--- src/rtl/ucsbece154b_icache.sv ---
// Set-associative read-only instruction cache with round-robin replacement.
// Lookup is combinational on the latched request; misses fetch a whole block in order.
module ucsbece154b_icache #(
    parameter int NUM_SETS    = 8,
    parameter int NUM_WAYS    = 4,
    parameter int BLOCK_WORDS = 4
) (
    input  logic        clk,
    input  logic        reset,
    input  logic        ReadEnable_i,
    input  logic [31:0] ReadAddress_i,
    output logic [31:0] Instruction_o,
    output logic        Ready_o,
    output logic        Busy_o,
    output logic        MemReadRequest_o,
    output logic [31:0] MemReadAddress_o,
    input  logic [31:0] MemDataIn_i,
    input  logic        MemDataReady_i
);

    // state | meaning
    // IDLE  | lookup of latched request; hit answers this cycle
    // REQ   | block read request issued, victim way chosen
    // FILL  | block words arriving in order, written to victim way
    // RESP  | requested word returned; new request may be accepted

    localparam int WO    = $clog2(BLOCK_WORDS);
    localparam int SI    = $clog2(NUM_SETS);
    localparam int WW    = (NUM_WAYS > 1) ? $clog2(NUM_WAYS) : 1;
    localparam int TAG_W = 32 - SI - WO - 2;

    typedef enum logic [1:0] {IDLE, REQ, FILL, RESP} stateType;

    stateType          state;
    logic              reqValid;
    logic [31:2]       reqAddr;
    logic              memReq;
    logic [31:0]       memAddr;
    logic [WW-1:0]     victimWay;
    logic              rrUsed;
    logic [WO-1:0]     wordCnt;
    logic [31:0]       respWord;
    logic [31:0]       lastInstr;

    logic [NUM_WAYS-1:0] validBits [NUM_SETS];
    logic [WW-1:0]       rrPtr     [NUM_SETS];
    logic [TAG_W-1:0]    tagArr    [NUM_SETS][NUM_WAYS];
    logic [31:0]         dataArr   [NUM_SETS][NUM_WAYS][BLOCK_WORDS];

    logic [WO-1:0]    reqOffset;
    logic [SI-1:0]    reqSet;
    logic [TAG_W-1:0] reqTag;
    logic             hit;
    logic [WW-1:0]    hitWay;
    logic             allValid;
    logic [WW-1:0]    victimSel;
    logic             lookupHit;
    logic             lookupMiss;
    logic             accept;
    logic             memWrite;
    logic             fillDone;
    logic [31:0]      outWord;
    logic             unusedAddrBits;

    assign unusedAddrBits = ^ReadAddress_i[1:0];

    assign reqOffset = reqAddr[WO+1:2];
    assign reqSet    = reqAddr[SI+WO+1:WO+2];
    assign reqTag    = reqAddr[31:SI+WO+2];

    always_comb begin
        hit       = 1'b0;
        hitWay    = '0;
        allValid  = &validBits[reqSet];
        victimSel = rrPtr[reqSet];
        for (int w = 0; w < NUM_WAYS; w++) begin
            if (validBits[reqSet][WW'(w)] && (tagArr[reqSet][WW'(w)] == reqTag)) begin
                hit    = 1'b1;
                hitWay = WW'(w);
            end
        end
        // Walk downwards so the lowest-index invalid way wins.
        for (int w = NUM_WAYS - 1; w >= 0; w--) begin
            if (!validBits[reqSet][WW'(w)]) begin
                victimSel = WW'(w);
            end
        end
    end

    assign lookupHit  = (state == IDLE) && reqValid && hit;
    assign lookupMiss = (state == IDLE) && reqValid && !hit;
    assign Ready_o    = lookupHit || (state == RESP);
    assign Busy_o     = lookupMiss || (state == REQ) || (state == FILL);
    assign accept     = ReadEnable_i && !Busy_o;
    assign memWrite   = (state == FILL) && MemDataReady_i;
    assign fillDone   = memWrite && (wordCnt == WO'(BLOCK_WORDS - 1));

    assign outWord       = (state == RESP) ? respWord : dataArr[reqSet][hitWay][reqOffset];
    assign Instruction_o = Ready_o ? outWord : lastInstr;

    assign MemReadRequest_o = memReq;
    assign MemReadAddress_o = memAddr;

    always_ff @(posedge clk) begin
        if (reset) begin
            state     <= IDLE;
            reqValid  <= 1'b0;
            reqAddr   <= '0;
            memReq    <= 1'b0;
            memAddr   <= '0;
            victimWay <= '0;
            rrUsed    <= 1'b0;
            wordCnt   <= '0;
            respWord  <= '0;
            lastInstr <= '0;
            for (int s = 0; s < NUM_SETS; s++) begin
                validBits[s] <= '0;
                rrPtr[s]     <= '0;
            end
        end else begin
            reqValid <= accept;
            if (accept) begin
                reqAddr <= ReadAddress_i[31:2];
            end
            if (Ready_o) begin
                lastInstr <= outWord;
            end
            memReq <= 1'b0;
            case (state)
                IDLE: begin
                    if (lookupMiss) begin
                        state   <= REQ;
                        memReq  <= 1'b1;
                        memAddr <= {reqTag, reqSet, {WO{1'b0}}, 2'b00};
                    end
                end
                REQ: begin
                    victimWay <= victimSel;
                    rrUsed    <= allValid;
                    wordCnt   <= '0;
                    state     <= FILL;
                end
                FILL: begin
                    if (MemDataReady_i) begin
                        wordCnt <= wordCnt + WO'(1);
                        if (wordCnt == reqOffset) begin
                            respWord <= MemDataIn_i;
                        end
                        // Valid is set only now, so a partially filled way never hits.
                        if (fillDone) begin
                            validBits[reqSet][victimWay] <= 1'b1;
                            if (rrUsed) begin
                                rrPtr[reqSet] <= rrPtr[reqSet] + WW'(1);
                            end
                            state <= RESP;
                        end
                    end
                end
                RESP: begin
                    state <= IDLE;
                end
                default: begin
                    state <= IDLE;
                end
            endcase
        end
    end

    always_ff @(posedge clk) begin
        if (!reset && memWrite) begin
            dataArr[reqSet][victimWay][wordCnt] <= MemDataIn_i;
            if (fillDone) begin
                tagArr[reqSet][victimWay] <= reqTag;
            end
        end
    end

endmodule
--- config.mk ---
export PLATFORM = asap7
export DESIGN_NAME = ucsbece154b_icache
export DESIGN_NICKNAME = d
export VERILOG_FILES = /design/src/rtl/ucsbece154b_icache.sv
export SDC_FILE = /design/constraint.sdc
export NUM_CORES = 2
export LEC_CHECK = 0
export ABC_AREA = 1
export BUFFER_PORTS_ARGS = -buffer_cell BUFx2_ASAP7_75t_R
export CAP_MARGIN = 20
export CORE_MARGIN = 0.75
export CORE_UTILIZATION = 54
export CORNER = BC
export CTS_BUF_LIST = BUFx8_ASAP7_75t_R
export CTS_CLUSTER_SIZE = 12
export DETAILED_ROUTE_END_ITERATION = 6
export PLACE_DENSITY = 0.72
export RECOVER_POWER = 25
export REMOVE_ABC_BUFFERS = 1
export SLEW_MARGIN = 40
export SYNTH_ARGS = -nofsm -noshare
export SYNTH_HDL_FRONTEND = slang
export SYNTH_MEMORY_MAX_BITS = 65536
export SYNTH_SLANG_ARGS = --single-unit
--- constraint.sdc ---
# times in ps, capacitances in fF
create_clock -name clk -period 1260 [get_ports clk]
set_clock_uncertainty 20 [all_clocks]
set_input_delay 252 -clock clk [delete_from_list [all_inputs] [get_ports clk]]
set_output_delay 252 -clock clk [all_outputs]
set_load 5 [all_outputs]
==> impl_metrics.prom <==
# TYPE chip_impl_metric gauge
chip_impl_metric{name="fin_util",unit="%"} 55.6
chip_impl_metric{name="std_cell_rows",unit=""} 215
chip_impl_info{name="mostFrequentLayoutCell",value="AO21x1"} 1
chip_impl_info{name="end_of_the_worst_register_to_register_path",value="reqAddr[9]"} 1
chip_impl_info{name="critical-path-top-cell-by-count",value="NAND2x1"} 1
chip_impl_metric{name="drv_slew",unit=""} 0
chip_impl_info{name="critical_path.startpoint_type",value="register"} 1
chip_impl_metric{name="dieArea",unit="µm²"} 3550
chip_impl_metric{name="cts_inserted_buffers",unit=""} 308
chip_impl_info{name="post-synth-top-area-cell",value="DFFHQNx1"} 1
chip_impl_metric{name="final_period_utilization",unit="%"} 84.6
chip_impl_metric{name="netlist_instances",unit=""} 14800
chip_impl_metric{name="wl_per_cell",unit="µm"} 2.85
chip_impl_metric{name="antenna_fix_cells",unit=""} 0
chip_impl_metric{name="ant_nets",unit=""} 0
chip_impl_metric{name="post_route_drc_violation_count",unit=""} 0
chip_impl_metric{name="ctsHtreeMaxLevel",unit=""} 5
chip_impl_metric{name="grt.overflow.total",unit=""} 0
chip_impl_metric{name="leakagePower",unit="nW"} 1270
chip_impl_metric{name="nNetsFinal",unit=""} 14200
chip_impl_metric{name="synth_seq_cells",unit=""} 2630
chip_impl_metric{name="postCtsSetupRepairBufs",unit=""} 0
chip_impl_metric{name="mean_area_per_synthesized_cell",unit="µm²"} 0.124
chip_impl_metric{name="clk_transition_reported_paths",unit="ps"} 12
chip_impl_metric{name="timing.reg2reg.setup_slack",unit="ps"} 533
chip_impl_metric{name="finalHoldViolations",unit=""} 0
chip_impl_metric{name="cell_area_after_synthesis",unit="µm²"} 1820
chip_impl_metric{name="finalWeightedCongestion",unit=""} 0.559
chip_impl_metric{name="area_growth_syn_to_layout",unit="%"} 2.75
chip_impl_metric{name="initial_utilization",unit="%"} 54.1
chip_impl_metric{name="data_arrival_at_the_endpoint_of_the_critical_path",unit="ps"} 794
chip_impl_metric{name="cts_resized",unit=""} 0
chip_impl_metric{name="cts.hold.buffers_added",unit=""} 0
chip_impl_info{name="endpoint",value="Instruction_o[22]"} 1
chip_impl_metric{name="drtPass1Iterations",unit=""} 5
chip_impl_metric{name="worst_pin_slew",unit="ps"} 301
chip_impl_metric{name="cp.required",unit="ps"} 988
chip_impl_metric{name="route.layer.m2.wl",unit="µm"} 16700
chip_impl_metric{name="drt-initial-drc-count",unit=""} 2528
chip_impl_metric{name="first_pass_grt_wire_length",unit="µm"} 62400
chip_impl_info{name="cts_tree",value="built"} 1
chip_impl_metric{name="fp.dieW",unit="µm"} 59.6
chip_impl_metric{name="fp.coreArea",unit="µm²"} 3370
chip_impl_metric{name="placement.setup.worst_slack",unit="ps"} 281
chip_impl_info{name="run_status",value="finished, final reports clean"} 1
chip_impl_metric{name="clock_insertion_delay_at_the_later_pin_of_the_skew_report",unit="ps"} 102
chip_impl_info{name="timing.hold.worst.class",value="register to register"} 1
chip_impl_metric{name="r2r_cells",unit=""} 20
chip_impl_metric{name="detail_route.wirelength",unit="µm"} 42700
chip_impl_metric{name="final_cells",unit=""} 15000
chip_impl_info{name="setup.worst_path.class",value="register to output pin"} 1
chip_impl_metric{name="power_density",unit="nW/µm²"} 4450
chip_impl_info{name="rsz0062_at_grt",value="no"} 1
chip_impl_metric{name="slowest_delay",unit="ps"} 98
chip_impl_metric{name="holdWs",unit="ps"} 24.0
chip_impl_metric{name="first_global_vias",unit=""} 106000
chip_impl_info{name="path_cells",value="BUFx6f -> BUFx16f -> BUFx16f -> AOI21x1 -> NAND2x1 -> INVx1 -> OAI21x1 -> AOI21x1 -> NOR2x1 -> NAND2x1 -> NOR2x1 -> NAND3x1 -> NOR2x2 -> INVx4 -> BUFx16f -> BUFx3 -> NAND2x1 -> AOI21x1 -> AOI21x1 -> NAND2x1 -> NAND2x1 -> BUFx2"} 1
chip_impl_metric{name="dieHeight",unit="µm"} 59.6
chip_impl_metric{name="placed_cells_incl_taps",unit=""} 14400
chip_impl_metric{name="dr_total_vias",unit=""} 124000
chip_impl_info{name="cts.root.buffer_cell",value="BUFx8"} 1
chip_impl_metric{name="grtUsageTotal",unit="%"} 13.9
chip_impl_metric{name="finalWorstSetupSlack",unit="ps"} 194
chip_impl_metric{name="clock_tree.buffer_depth",unit=""} 4
chip_impl_metric{name="vias_per_cell",unit=""} 8.29
chip_impl_metric{name="report.final.setup_viol",unit=""} 0
chip_impl_metric{name="drive_gt1_share",unit="%"} 17.6
chip_impl_metric{name="timing.max_cap.violations",unit=""} 0
chip_impl_metric{name="top_level_ports",unit=""} 135
chip_impl_metric{name="finalWorstPathRequiredPeriod",unit="ps"} 1066
chip_impl_metric{name="synth.lib_cells_used.distinct",unit=""} 35
chip_impl_info{name="setup.worst_path.end_class",value="output pin"} 1
chip_impl_metric{name="max_slew_margin",unit="%"} 6.04
chip_impl_metric{name="synthDominantCellAreaShare",unit="%"} 42.1
chip_impl_metric{name="maximum_clock_rate",unit="GHz"} 0.938
chip_impl_metric{name="routed_length_on_m3",unit="µm"} 20100
chip_impl_metric{name="synth-seq-area-share",unit="%"} 42.1
chip_impl_metric{name="worstPathMaxFanout",unit=""} 55
chip_impl_info{name="synthTopCellsByArea",value="DFFHQNx1 (42%), AO21x1 (17%), NOR2x1 (9.1%)"} 1
chip_impl_metric{name="max-vdd-ir-drop",unit="µV"} 1840
chip_impl_metric{name="place.detailed.hpwl",unit="µm"} 23800
chip_impl_metric{name="place.port_buffers",unit=""} 128
chip_impl_metric{name="grt_max_degree",unit=""} 169
chip_impl_metric{name="clock_sinks",unit=""} 2630
chip_impl_info{name="crit_path_top_delay_cell",value="DFFHQNx3"} 1
chip_impl_metric{name="routed-wl-m4",unit="µm"} 5020
chip_impl_metric{name="yosysWarningCount",unit=""} 1
chip_impl_info{name="most-common-layout-cells",value="AO21x1 (3462), DFFHQNx1 (2625), NOR2x1 (1888), NAND2x1 (1406), OA21x2 (1263)"} 1
[power breakdown]
part	total, mW	internal [mW]	switching (mW)	leakage, nW
combinational	2.34	1.06	1.28	849
clock	2.60	1.43	1.17	63.4
sequential	3.40	3.31	0.0818	361
[worst max-delay path, delay by kind of cell, from the launching register on]
kind	cells	cell delay [ps]
AO/OA/AOI/OAI	5	83
flip-flops	1	98
AND/OR/NAND/NOR	9	154
buffers and inverters	8	232
[worst min path at each step]
stage                            from           to  slack [ps]  depth (start not counted)
final                     rrPtr[7][0]  rrPtr[7][0]          24                          2
after floorplan           rrPtr[3][0]  rrPtr[3][0]          22                          2
after CTS                 rrPtr[7][0]  rrPtr[7][0]          24                          2
after global routing      rrPtr[2][1]  rrPtr[2][1]          25                          2
after global placement    rrPtr[3][0]  rrPtr[3][0]          23                          2
after detailed placement  rrPtr[7][0]  rrPtr[7][0]          23                          2
[cells in the mapped netlist (all sizes together)]
cell	number
XOR2	6
NOR3	5
OR2	95
OR4	2
AND2	184
NAND3	60
OR3	4
AOI21	632
AO22	34
OA211	35
AO21	3462
OA21	1263
AO221	1
NOR2	1890
AOI211	14
AO32	16
XNOR2	3
DFFHQN	2630
INV	1055
BUF	1366
AOI22	3
OAI21	335
OA22	64
NAND2	1416
AND3	178
TIELO	1
[metal layers]
layer | global-route usage [%] | part of all wire (%) | vias to the layer above
M3 | 28.1 | 47 | 7562
M4 | 2.36 | 12 | 733
M2 | 35.2 | 39 | 68900
M5 | 2.14 | 2.2 | 16
M7 | 0.0325 | 0.044 | -
M1 | - | - | 47100
M6 | 0 | 0.028 | 10
[logic make-up (layout without fill, tap and decap cells)]
logic type                count (synthesis)  after routing  synth area share (%)
xor gates and xnor gates                  9              9                0.0791
buffers and inverters                  2421           2017                  8.11
AOI/OAI and AO/OA                      5859           5859                  31.1
other                                     1              4               0.00240
DFF                                    2630           2630                  42.1
and+or+nand+nor                        3834           3834                  18.7
[through the flow]
stage	instance area, µm²	TNS (ps)	power, mW
global placement	1770	0	5.78
detailed placement	1780	0	5.78
CTS	1860	0	8.28
floorplan	1720	-1023760	8.52
global route	1870	0	8.52
finish	1870	0	8.33
[state kept, by name, indices dropped and copies added, names as in the netlist, named ones only]
signal and flops:
rrUsed 1, reqValid 1, dataArr 2048, validBits 32
MemReadRequest_o 1, reqAddr 30, respWord 32, wordCnt 2
victimWay 2, state 2, lastInstr 32, rrPtr 16
tagArr 400, MemReadAddress_o 28
[layout make-up]
cell class	count	area [µm²]
sequential	2630	767
clock buffer	393	68.8
clock inverter	148	7.71
multi-input combinational	9702	910
fill	17600	1500
tie	4	0.175
inverter	1055	46.9
tap	647	18.9
timing repair buffer	421	54.9
No activity file was read; power rests on OpenSTA's default activity.
